### src/rtl/cpu_dbg_pkg.sv
// Shared definitions for the CPU debug register-dump path.
//   HDR_BYTE_DEF     default frame header byte
//   UART_*           8N1 line levels and bits per serial byte
//   dump_state_e     dump FSM state encoding
package cpu_dbg_pkg;

  localparam logic [7:0] HDR_BYTE_DEF    = 8'hA5;
  localparam logic       UART_START_LVL  = 1'b0;
  localparam logic       UART_STOP_LVL   = 1'b1;
  localparam int         UART_FRAME_BITS = 10;

  typedef enum logic [2:0] {
    ST_IDLE,
    ST_HDR,
    ST_HI,
    ST_LO,
    ST_FIN
  } dump_state_e;

endpackage

### src/rtl/uart_tx_byte.sv
// 8N1 serializer for a single byte.
//   clk        system clock
//   reset      synchronous, active-low
//   load       latch tx_byte and start its start bit on the next cycle;
//              may be asserted on the byte_done cycle for gap-free output
//   tx_byte    byte to send, LSB first
//   tx         serial line, idle high
//   byte_done  one-cycle pulse on the last cycle of the stop bit
module uart_tx_byte
  import cpu_dbg_pkg::*;
#(
  parameter int CLKS_PER_BIT = 16
) (
  input  logic       clk,
  input  logic       reset,
  input  logic       load,
  input  logic [7:0] tx_byte,
  output logic       tx,
  output logic       byte_done
);

  localparam int              TW     = (CLKS_PER_BIT > 1) ? $clog2(CLKS_PER_BIT) : 1;
  localparam logic [TW-1:0]   T_LAST = TW'(CLKS_PER_BIT - 1);
  localparam logic [3:0]      B_LAST = 4'(UART_FRAME_BITS - 1);

  logic                       active;
  logic [TW-1:0]              timer;
  logic [3:0]                 bit_idx;
  logic [UART_FRAME_BITS-1:0] frame;

  assign byte_done = active && (bit_idx == B_LAST) && (timer == T_LAST);
  assign tx        = active ? frame[bit_idx] : UART_STOP_LVL;

  always_ff @(posedge clk) begin
    if (!reset) begin
      active  <= 1'b0;
      timer   <= '0;
      bit_idx <= '0;
      frame   <= {UART_FRAME_BITS{UART_STOP_LVL}};
    end else if (load) begin
      active  <= 1'b1;
      timer   <= '0;
      bit_idx <= '0;
      frame   <= {UART_STOP_LVL, tx_byte, UART_START_LVL};
    end else if (active) begin
      if (timer == T_LAST) begin
        timer <= '0;
        if (bit_idx == B_LAST) begin
          active  <= 1'b0;
          bit_idx <= '0;
        end else begin
          bit_idx <= bit_idx + 4'd1;
        end
      end else begin
        timer <= timer + TW'(1);
      end
    end
  end

endmodule

### src/rtl/reg_dump_tx.sv
// Register-dump reader: sweeps Inr over r0..r(NUM_REGS-1), samples OutValue
// and sends HDR_BYTE followed by each register MSB byte first over UART 8N1.
//   clk       system clock
//   reset     synchronous, active-low
//   start     dump request, honoured only when not busy
//   halt      CPU halt flag; a rising edge acts as start
//   OutValue  value of the register selected by Inr
//   Inr       register select to the CPU
//   tx        serial line, idle high
//   busy      high for the whole frame, start bit of header to last stop bit
//   done      one-cycle pulse after the last stop bit
module reg_dump_tx
  import cpu_dbg_pkg::*;
#(
  parameter int         CLKS_PER_BIT = 16,
  parameter int         NUM_REGS     = 8,
  parameter int         DATA_W       = 16,
  parameter logic [7:0] HDR_BYTE     = HDR_BYTE_DEF
) (
  input  logic              clk,
  input  logic              reset,
  input  logic              start,
  input  logic              halt,
  input  logic [DATA_W-1:0] OutValue,
  output logic [2:0]        Inr,
  output logic              tx,
  output logic              busy,
  output logic              done
);

  localparam logic [2:0] LAST_IDX = 3'(NUM_REGS - 1);

  dump_state_e state, state_nxt;
  logic        halt_q;
  logic        trig;
  logic [2:0]  reg_idx;
  logic [7:0]  hold_lo;
  logic        on_last;
  logic        byte_done;
  logic        u_load;
  logic [7:0]  u_byte;
  logic        capture;
  logic        step_idx;

  assign trig = start | (halt & ~halt_q);

  // The MSB byte goes straight from OutValue into the serializer on the
  // capture cycle, so only the LSB byte has to be held for the next byte.
  always_comb begin
    state_nxt = state;
    u_load    = 1'b0;
    u_byte    = HDR_BYTE;
    capture   = 1'b0;
    step_idx  = 1'b0;
    case (state)
      ST_IDLE, ST_FIN: begin
        // FIN behaves as idle so a dump can follow on the done cycle
        state_nxt = ST_IDLE;
        if (trig) begin
          state_nxt = ST_HDR;
          u_load    = 1'b1;
        end
      end
      ST_HDR: if (byte_done) begin
        state_nxt = ST_HI;
        u_load    = 1'b1;
        u_byte    = OutValue[DATA_W-1 -: 8];
        capture   = 1'b1;
      end
      ST_HI: if (byte_done) begin
        // Select the next register now so it is stable for the whole LO byte
        state_nxt = ST_LO;
        u_load    = 1'b1;
        u_byte    = hold_lo;
        step_idx  = 1'b1;
      end
      ST_LO: if (byte_done) begin
        if (on_last) begin
          state_nxt = ST_FIN;
        end else begin
          state_nxt = ST_HI;
          u_load    = 1'b1;
          u_byte    = OutValue[DATA_W-1 -: 8];
          capture   = 1'b1;
        end
      end
      default: state_nxt = ST_IDLE;
    endcase
  end

  always_ff @(posedge clk) begin
    if (!reset) begin
      state   <= ST_IDLE;
      halt_q  <= 1'b0;
      reg_idx <= '0;
      hold_lo <= '0;
      on_last <= 1'b0;
    end else begin
      state  <= state_nxt;
      halt_q <= halt;
      if (capture)
        hold_lo <= OutValue[7:0];
      // reg_idx saturates on the last register; on_last marks its LO byte
      if (step_idx) begin
        if (reg_idx == LAST_IDX) on_last <= 1'b1;
        else                     reg_idx <= reg_idx + 3'd1;
      end
      if (state_nxt == ST_FIN) begin
        reg_idx <= '0;
        on_last <= 1'b0;
      end
    end
  end

  assign Inr  = reg_idx;
  assign busy = (state == ST_HDR) || (state == ST_HI) || (state == ST_LO);
  assign done = (state == ST_FIN);

  uart_tx_byte #(
    .CLKS_PER_BIT (CLKS_PER_BIT)
  ) u_tx (
    .clk       (clk),
    .reset     (reset),
    .load      (u_load),
    .tx_byte   (u_byte),
    .tx        (tx),
    .byte_done (byte_done)
  );

endmodule

### config.mk
export PLATFORM = ihp-sg13g2
export DESIGN_NAME = reg_dump_tx
export DESIGN_NICKNAME = d
export VERILOG_FILES = /design/src/rtl/cpu_dbg_pkg.sv /design/src/rtl/uart_tx_byte.sv /design/src/rtl/reg_dump_tx.sv
export SDC_FILE = /design/constraint.sdc
export NUM_CORES = 1
export LEC_CHECK = 0
export BUFFER_PORTS_ARGS = -buffer_cell sg13g2_buf_2
export CAP_MARGIN = 20
export CORE_UTILIZATION = 35
export CTS_CLUSTER_DIAMETER = 80
export DETAILED_ROUTE_END_ITERATION = 16
export GPL_ROUTABILITY_DRIVEN = 0
export RECOVER_POWER = 25
export SETUP_SLACK_MARGIN = 0.3
export SYNTH_ARGS = -nofsm -noshare
export SYNTH_HDL_FRONTEND = slang
export SYNTH_SLANG_ARGS = --single-unit
### constraint.sdc
create_clock -name clk -period 2.1 [get_ports clk]
set_input_delay 0.21 -clock clk [delete_from_list [all_inputs] [get_ports clk]]
set_output_delay 0.21 -clock clk [all_outputs]
set_load 0.1 [all_outputs]
==> results.py, run 1 <==
metrics = {
    "global_routing": {
        "grt_pass1_vias": 1471,
        "antenna_found_initial": 0,
        "grt_max_degree": 9,
        "grt_pass1_wl_mm": 8.34,
        "grt_use_total_pct": 4.55,
        "grt-ovfl-total": 0,
    },
    "power": {
        "switching_share_pct": 17.2,
        "ir_drop_mv": 2.06,
        "switchingPower_mw": 0.223,
        "seqPwrFrac_pct": 68.2,
        "clockPowerShare_pct": 25.3,
        "intPower_mw": 1.08,
        "combPwrFrac_pct": 6.5,
        "power_density_nw_per_um2": 340,
        "leakage_nw": 334,
    },
    "worst_setup_path": {
        "crit_path_max_fanout": 8,
        "path_buf_inv": 1,
        "setup.worst_path.class": "reg -> reg",
        "cpPeakStageDelay_ns": 0.28,
        "crit_required_ns": 2.20,
        "worstSetupStartpointType": "flop",
        "cp_slowest_cell": "nor4_2",
        "crit_top_cell": "a22oi_1",
        "worst_setup_path_end_kind": "flop",
        "crit_arrival_ns": 1.68,
        "rr_endpoint": "u_tx.frame[2]$_SDFFE_PN1P_",
        "path_delay_family": "simple AND/OR/NAND/NOR gates",
        "r2r_slack_ns": 0.52,
        "r2r_cells": 6,
        "rr_startpoint": "u_tx.bit_idx[0]$_SDFFE_PP0P_",
        "cp_cell_sequence": "nand4_1 -> nor4_2 -> buf_1 -> a22oi_1 -> and2_1 -> a22oi_1",
    },
    "place": {
        "placed_area_um2": 3670,
        "io_buffers": 25,
        "place_hpwl_mm": 4.03,
        "place_inst": 248,
        "pre_cts_ws_ns": 0.530,
    },
    "clock_network": {
        "cts-htree-levels": 3,
        "cts.clk_slew.worst_paths_ns": 0.04,
        "clock_latency_ns": 0.23,
        "root_buffer": "buf_4",
        "cts_tree": "done",
        "cts_resized": 0,
        "clock-sinks": 34,
        "cts_buffers": 9,
        "cts_buffer_depth": 2,
        "ctsHoldBuffers": 0,
        "cts_setup_buffers": 0,
    },
    "detailed_routing": {
        "drtPass1Iterations": 4,
        "wl_mm": 5.19,
        "wl_per_cell_um": 19.7,
        "vias": 1399,
        "ant_nets": 0,
        "drt_iter0_markers": 76,
        "via_per_inst": 5.32,
        "drc": 0,
    },
    "sta": {
        "fmax_mhz": 634,
        "rsz0062_at_grt": "false",
        "drv_fanout": 0,
        "setup_tns_ns": 0,
        "slew_headroom_pct": 83.3,
        "max_slew.worst_pin.slew_ns": 0.419,
        "clock_skew_ns": 0.00570,
        "final-hold-violation-count": 0,
        "fin_crit_ns": 1.58,
        "setup_violations": 0,
        "fin_crit_sh_pct": 75.1,
        "final_max_slew_viol_count": 0,
        "setup_ws_ns": 0.522,
    },
    "flow_run": {
        "cap_violations": 0,
    },
    "final_layout": {
        "multi_input_area_um2": 1380,
        "finalInstanceArea_um2": 3820,
        "final_nets": 279,
        "drive_gt1_share_pct": 11.4,
        "antenna_cells": 0,
        "register_area_um2": 1670,
        "final_cells": 263,
        "utilization_pct": 42.3,
        "syn_to_final_growth_pct": 18.3,
        "nFillCells": 584,
    },
    "die": {
        "die_x_um": 131,
        "rows": 25,
        "dieArea_um2": 17200,
        "die_h_um": 131,
        "start_util_pct": 35.8,
        "tap_cells": 0,
        "core_area_um2": 9030,
        "io-pin-count": 26,
    },
    "logic_synthesis": {
        "syn_avg_cell_area_um2": 16.9,
        "netlist_area_um2": 3230,
        "ys.flop_type": "dfrbpq_1",
        "syn_inst": 191,
        "synth_cell_types": 28,
        "yosysTopAreaCell": "dfrbpq_1",
        "synth_top_area_share_pct": 51.6,
        "ys_seq_elements": 34,
        "synth_seq_area_share_pct": 51.6,
        "ys_warn_count": 1,
        "synth.most_common_cell": "dfrbpq_1",
        "synth.top_cells.by_area": "dfrbpq_1, mux2_1, a22oi_1",
        "synthTopCellsByCount": "dfrbpq_1, inv_1, and2_1",
    },
    "worst_hold_path": {
        "hold_end": "halt_q$_SDFF_PN0_",
        "holdCritPathClass": "in -> reg",
        "min_from": "halt",
        "whs_path_depth": 2,
    },
    "status": {
        "status": "complete, no violations",
    },
}
## stage by stage
step                      hold slack (ns)  power (mW)
final                               0.137        1.30
after global routing                0.121        1.35
after CTS                           0.127        1.31
after detailed placement            0.294       0.980
after global placement              0.288       0.980
after floorplan                     0.272       0.954
## sequential cells by signal, summed over array words and instances (netlist names)
signal,cells
Inr,3
u_tx.bit_idx,4
u_tx.timer,4
u_tx.frame,9
state,3
u_tx.active,1
hold_lo,8
on_last,1
halt_q,1
## worst max-delay path by stage
stage,startpoint,to,slack (ns),depth (start not counted)
final,u_tx.bit_idx[0]$_SDFFE_PP0P_,u_tx.frame[2]$_SDFFE_PN1P_,0.52,6
after global routing,u_tx.bit_idx[0]$_SDFFE_PP0P_,u_tx.frame[2]$_SDFFE_PN1P_,0.34,6
after CTS,u_tx.bit_idx[0]$_SDFFE_PP0P_,u_tx.frame[2]$_SDFFE_PN1P_,0.51,6
after detailed placement,u_tx.bit_idx[0]$_SDFFE_PP0P_,u_tx.frame[1]$_SDFFE_PN1P_,0.53,6
after global placement,u_tx.bit_idx[0]$_SDFFE_PP0P_,hold_lo[2]$_SDFFE_PN0P_,0.60,6
after floorplan,u_tx.bit_idx[1]$_SDFFE_PP0P_,tx,0.64,6
## cells by family (layout without fill, tap and decap cells)
logic type             Yosys count  in the layout  synth area share [%]
flip-flops                      34             34                  51.6
other                            1             34                 0.225
multiplexers                    11             11                  7.42
XOR/XNOR                         6              6                  2.70
AO/OA/AOI/OAI                   28             28                  8.86
buffers and inverters           25             64                  5.34
AND/OR/NAND/NOR                 86             86                  23.9
## placed cells by master, fill, tap and decap left out, drive strengths merged
| master | count |
|---|---|
| nor4 | 1 |
| or2 | 7 |
| buf | 41 |
| a22oi | 13 |
| and2 | 14 |
| a21oi | 6 |
| and4 | 1 |
| nor3 | 6 |
| nand3 | 10 |
| a21o | 1 |
| nand2 | 13 |
| o21ai | 7 |
| tiehi | 34 |
| and3 | 3 |
| nand4 | 3 |
| xor2 | 4 |
| inv | 23 |
| dfrbpq | 34 |
| xnor2 | 2 |
| a221oi | 1 |
| mux4 | 2 |
| mux2 | 9 |
| nor2b | 6 |
| nor2 | 13 |
| nand2b | 9 |
## cell type report
cell class	instances	area share, %
clock inverters	6	0.855
clock buffers	9	3.42
flip-flops and latches	34	43.6
inverters	17	2.42
multi-input cells	131	36.2
repair buffers	32	6.98
tie cells	34	6.46
## power by group through the flow
stage                     Combinational (mW)  Clock [mW]  Sequential, mW
after floorplan                       0.0607           0           0.893
after global placement                0.0845           0           0.895
after detailed placement              0.0845           0           0.896
after CTS                             0.0850       0.340           0.885
after global routing                  0.0954       0.369           0.886
final                                 0.0843       0.329           0.886
## worst reg2reg max path, stage delays in order, from the launching register on
cell	delay (ns)
dfrbpq_1	0.27
nand4_1	0.24
nor4_2	0.28
buf_1	0.21
a22oi_1	0.15
and2_1	0.19
a22oi_1	0.11
## per-layer routing
layer / wire length (um) / global-route usage [%] / up-vias / part of all wire [%]
Metal5: 0 / 0 / - / 0
Metal4: 55 / 0 / 0 / 1.1
Metal3: 2300 / 7.51 / 20 / 44
Metal2: 2830 / 11.1 / 602 / 55
Metal1: - / - / 777 / -
Note: power is estimated with default switching activity, not from simulation.
==> run 2, diff against run 1 <==
clock period = 1.7 ns   (was 2.1 ns; I/O delays follow)
==> run 2 against run 1 <==
Clock-buffer cell count unchanged; setup slack got worse by 0.17 ns; cell area up 0.14%; combinational power up 23%; cell count increased by 0.76%; global-route usage fell by 0.13 points; hold slack worse by 0.032 ns; critical path type unchanged; die area stayed put; non-clock buffer count rose by 2.
==> results.py, run 2 (synthesized netlist as in run 1, its figures left out) <==
metrics = {
    "worst_setup_path": {
        "cpPeakStageDelay_ns": 0.23,
        "cp_slowest_cell": "dfrbpq_1",
        "crit_top_cell": "buf_1",
        "worst_setup_path_end_kind": "flop",
        "worstSetupStartpointType": "flop",
        "path_buf_inv": 2,
        "crit_required_ns": 1.79,
        "crit_arrival_ns": 1.44,
        "crit_path_max_fanout": 7,
        "path_delay_family": "simple AND/OR/NAND/NOR gates",
        "setup.worst_path.class": "reg -> reg",
        "cp_cell_sequence": "nand4_1 -> nor4_1 -> buf_1 -> buf_1 -> nand2b_1 -> or2_1 -> a22oi_1",
    },
    "flow_run": {
        "cap_violations": 0,
    },
    "sta": {
        "fin_crit_sh_pct": 79.3,
        "fmax_mhz": 742,
        "rsz0062_at_grt": "false",
        "slew_headroom_pct": 82.9,
        "max_slew.worst_pin.slew_ns": 0.430,
        "setup_tns_ns": 0,
        "fin_crit_ns": 1.35,
        "setup_violations": 0,
        "drv_fanout": 0,
        "whs_ns": 0.104,
        "clock_skew_ns": 0.00903,
        "final-hold-violation-count": 0,
        "final_max_slew_viol_count": 0,
    },
    "final_layout": {
        "final_common_cell": "tiehi",
        "antenna_cells": 0,
        "reg_top3": "u_tx.frame x9, hold_lo x8",
        "finalInstanceArea_um2": 3820,
        "final_nets": 281,
        "final_cell_mix": "tiehi, dfrbpq_1, inv_1",
        "largest-register": "u_tx.frame",
        "nFillCells": 578,
        "final_cells": 265,
        "syn_to_final_growth_pct": 18.4,
        "utilization_pct": 42.4,
        "drive_gt1_share_pct": 11.3,
        "largest_register_ffs": 9,
    },
    "die": {
        "io-pin-count": 26,
        "core_area_um2": 9030,
        "die_h_um": 131,
        "start_util_pct": 35.8,
        "rows": 25,
        "dieArea_um2": 17200,
        "die_x_um": 131,
        "tap_cells": 0,
    },
    "global_routing": {
        "grt-ovfl-total": 0,
        "grt_pass1_vias": 1444,
        "grt_max_degree": 9,
        "grt_pass1_wl_mm": 8.32,
        "antenna_found_initial": 0,
        "grt_use_total_pct": 4.42,
    },
    "detailed_routing": {
        "vias": 1385,
        "metal3_length_mm": 2.16,
        "wl_mm": 5.16,
        "wl_per_cell_um": 19.5,
        "drtPass1Iterations": 4,
        "metal4_wirelength_um": 55,
        "drc": 0,
        "via_per_inst": 5.23,
        "metal2Wirelength_mm": 2.95,
        "ant_nets": 0,
        "drt_iter0_markers": 27,
    },
    "place": {
        "place_inst": 249,
        "place_hpwl_mm": 4.10,
        "placed_area_um2": 3670,
        "io_buffers": 25,
    },
    "clock_network": {
        "cts.clk_slew.worst_paths_ns": 0.04,
        "cts_buffers": 9,
        "cts_tree": "done",
        "clock_latency_ns": 0.23,
        "ctsHoldBuffers": 0,
        "clock-sinks": 34,
        "cts_buffer_depth": 2,
        "root_buffer": "buf_4",
        "cts-htree-levels": 3,
    },
    "power": {
        "power_density_nw_per_um2": 418,
        "leakage_nw": 335,
        "ir_drop_mv": 2.31,
    },
    "status": {
        "status": "complete, no violations",
    },
    "worst_hold_path": {
        "holdCritPathClass": "in -> reg",
    },
}
## run 2: worst paths after layout
check | from | endpoint | slack (ns) | depth (start not counted)
max | u_tx.timer[2]$_SDFFE_PP0P_ | u_tx.frame[4]$_SDFFE_PN1P_ | 0.35 | 7
min | halt | halt_q$_SDFF_PN0_ | 0.10 | 2
max reg2reg | u_tx.timer[2]$_SDFFE_PP0P_ | u_tx.frame[4]$_SDFFE_PN1P_ | 0.35 | 7
min reg2reg | u_tx.frame[5]$_SDFFE_PN1P_ | u_tx.frame[5]$_SDFFE_PN1P_ | 0.30 | 2
## run 2: layout make-up
type | instances | area (um2) | share of cell area (%)
clock buffer | 9 | 131 | 3.42
multi-input combinational | 131 | 1370 | 35.9
tie | 34 | 247 | 6.45
sequential | 34 | 1670 | 43.6
inverter | 17 | 92.5 | 2.42
timing repair buffer | 34 | 281 | 7.35
clock inverter | 6 | 32.7 | 0.854
## run 2: what timing repair did
| action | CTS | global route |
|---|---|---|
| resized for setup | 0 | 3 |
| setup endpoints to repair | 9 | 28 |
| pin swaps | 1 | 0 |
| setup buffers | 1 | 0 |
| hold endpoints to repair | 0 | 0 |
## run 2: report_power, final
| part | switching, mW | internal [mW] |
|---|---|---|
| combinational | 0.0650 | 0.0387 |
| clock | 0.197 | 0.204 |
| sequential | 0.00899 | 1.09 |
## run 2: routing by layer
metal | share of wire (%) | GRT usage (%)
Metal5 | 0 | 0
Metal2 | 57 | 12.0
Metal4 | 1.1 | 0
Metal3 | 42 | 6.38
## run 2: per-stage QoR
| stage | power (mW) | setup slack [ns] |
|---|---|---|
| detailed placement | 1.21 | 0.280 |
| CTS | 1.62 | 0.319 |
| floorplan | 1.18 | 0.293 |
| global route | 1.66 | 0.209 |
| global placement | 1.21 | 0.333 |
| finish | 1.60 | 0.352 |
## run 2: worst register-to-register path: cells and delay by family (launching register included)
family                 cells  stage delay (ns)
AND/OR/NAND/NOR            4             0.60
flip-flops                 1             0.23
AO/OA/AOI/OAI              1             0.06
buffers and inverters      2             0.33
==> run 3, diff against run 2 <==
clock period = 1.1 ns   (was 1.7 ns; I/O delays follow)
==> run 3 against run 2 <==
The flow now finishes with violations (setup timing); flip-flop and latch count stayed put; core utilization grew 5.9 points; wire length rose by 10%; largest cell class unchanged.
==> results.py, run 3 (synthesized netlist as in run 1, its figures left out) <==
metrics = {
    "worst_setup_path": {
        "cp_slowest_cell": "mux4_1",
        "cpPeakStageDelay_ns": 0.21,
        "rr_startpoint": "u_tx.timer[1]$_SDFFE_PP0P_",
        "setup.worst_path.class": "reg -> out",
        "worstSetupStartpointType": "flop",
        "path_buf_inv": 3,
        "critPathLaunch": "u_tx.bit_idx[0]$_SDFFE_PP0P_",
        "crit_required_ns": 0.99,
        "crit_arrival_ns": 1.13,
        "crit_path_max_fanout": 4,
        "worst_setup_path_end_kind": "output pin",
        "path_delay_family": "buffers and inverters",
        "cp_cell_sequence": "buf_8 -> mux4_1 -> o21ai_1 -> nand2b_1 -> nand3_1 -> buf_4 -> buf_16",
    },
    "place": {
        "place_hpwl_mm": 4.37,
        "io_buffers": 25,
        "placed_area_um2": 3920,
    },
    "die": {
        "start_util_pct": 35.8,
        "dieArea_um2": 17200,
        "die_x_um": 131,
        "io-pin-count": 26,
        "rows": 25,
        "core_area_um2": 9030,
        "die_h_um": 131,
        "tap_cells": 0,
    },
    "detailed_routing": {
        "drtPass1Iterations": 4,
        "wl_mm": 5.68,
        "ant_nets": 0,
        "drt_iter0_markers": 78,
        "wl_per_cell_um": 19.2,
        "via_per_inst": 5.05,
        "drc": 0,
        "vias": 1494,
    },
    "sta": {
        "fin_crit_sh_pct": 113,
        "final_max_slew_viol_count": 0,
        "whs_ns": 0.0405,
        "setup_violations": 28,
        "setup_ws_ns": -0.138,
        "drv_fanout": 0,
        "fmax_mhz": 808,
        "rsz0062_at_grt": "true",
        "max_slew.worst_pin.slew_ns": 0.189,
        "slew_headroom_pct": 92.5,
        "clock_skew_ns": 0.00471,
        "fin_crit_ns": 1.24,
        "final-hold-violation-count": 0,
    },
    "global_routing": {
        "antenna_found_initial": 0,
        "grt_pass1_wl_mm": 8.94,
        "grt_max_degree": 9,
        "grt-ovfl-total": 0,
        "grt_use_total_pct": 4.81,
        "grt_pass1_vias": 1508,
    },
    "clock_network": {
        "cts_buffer_depth": 2,
        "cts-htree-levels": 3,
        "clock-sinks": 34,
        "ctsHoldBuffers": 0,
        "cts_tree": "done",
        "cts.clk_slew.worst_paths_ns": 0.04,
        "clock_latency_ns": 0.22,
        "cts_buffers": 9,
        "root_buffer": "buf_4",
    },
    "status": {
        "status": "finished with violations",
        "violations": "setup timing",
    },
    "final_layout": {
        "antenna_cells": 0,
        "final_nets": 312,
        "reg_top3": "u_tx.frame x9, hold_lo x8",
        "largest-register": "u_tx.frame",
        "nFillCells": 537,
        "final_common_cell": "tiehi",
        "syn_to_final_growth_pct": 35.1,
        "final_cell_mix": "tiehi, buf_1, dfrbpq_1",
        "largest_register_ffs": 9,
        "finalInstanceArea_um2": 4360,
        "drive_gt1_share_pct": 23.0,
    },
    "power": {
        "ir_drop_mv": 3.74,
        "fin_total_pwr_mw": 2.52,
        "power_density_nw_per_um2": 578,
        "leakage_nw": 316,
    },
    "worst_hold_path": {
        "holdCritPathClass": "in -> reg",
        "min_from": "halt",
    },
    "flow_run": {
        "cap_violations": 0,
    },
}
-- run 3: cell types whose count changed in the layout (fill, tap and decap cells not counted), sizes merged --
| cell | delta |
|---|---|
| buf | +31 |
-- run 3: cell type report --
| class | instances | area (um2) | area share, % |
|---|---|---|---|
| inverters | 17 | 92.5 | 2.12 |
| clock buffers | 9 | 131 | 3.00 |
| flip-flops and latches | 34 | 1670 | 38.3 |
| multi-input cells | 131 | 1470 | 33.6 |
| tie cells | 34 | 247 | 5.66 |
| repair buffers | 65 | 722 | 16.6 |
| clock inverters | 6 | 32.7 | 0.749 |
-- run 3: power by group --
part / switching (mW) / internal (mW)
Sequential: 0.00990 / 1.68
Clock: 0.303 / 0.316
Combinational: 0.119 / 0.0921
Total: 0.432 / 2.09
-- run 3: per-stage QoR --
| stage | setup TNS, ns | std cells | worst slack, ns | utilization, % |
|---|---|---|---|---|
| after global routing | -5.94 | 296 | -0.235 | 48.3 |
| after detailed placement | -2.09 | 270 | -0.119 | 43.4 |
| after CTS | -1.69 | 290 | -0.164 | 47.2 |
| after global placement | -1.23 | 270 | -0.0713 | 43.4 |
| after floorplan | -1.85 | 224 | -0.247 | - |
| final | -1.10 | 296 | -0.138 | 48.3 |
-- run 3: path summary, 6_finish.rpt --
path	to	slack, ns	cells past startpoint
hold / removal	halt_q$_SDFF_PN0_	0.04	2
setup / recovery	tx	-0.14	7
hold reg to reg	u_tx.frame[7]$_SDFFE_PN1P_	0.31	2
setup reg to reg	u_tx.frame[3]$_SDFFE_PN1P_	-0.06	6
-- run 3: layer usage --
metal | part of all wire [%] | track usage (%) | wire length (um) | vias to the layer above
Metal5 | 0 | 0 | 0 | -
Metal1 | - | - | - | 848
Metal3 | 40 | 6.98 | 2250 | 15
Metal2 | 59 | 13.1 | 3340 | 631
Metal4 | 1.6 | 0 | 90 | 0
-- run 3: worst reg2reg max path: stages, from the launching register on --
cell	delay, ns
dfrbpq_1	0.19
nand4_1	0.15
nor4_2	0.15
buf_2	0.16
a22oi_1	0.12
and2_2	0.16
a22oi_1	0.10
-- run 3: repair_timing --
| item | in CTS | in global routing |
|---|---|---|
| gates resized for setup | 27 | 9 |
| endpoints found under the setup margin | 38 | 39 |
| gates cloned | 0 | 0 |
| pin swaps | 14 | 4 |
| endpoints found under the hold margin | 0 | 0 |
| setup buffers | 5 | 6 |
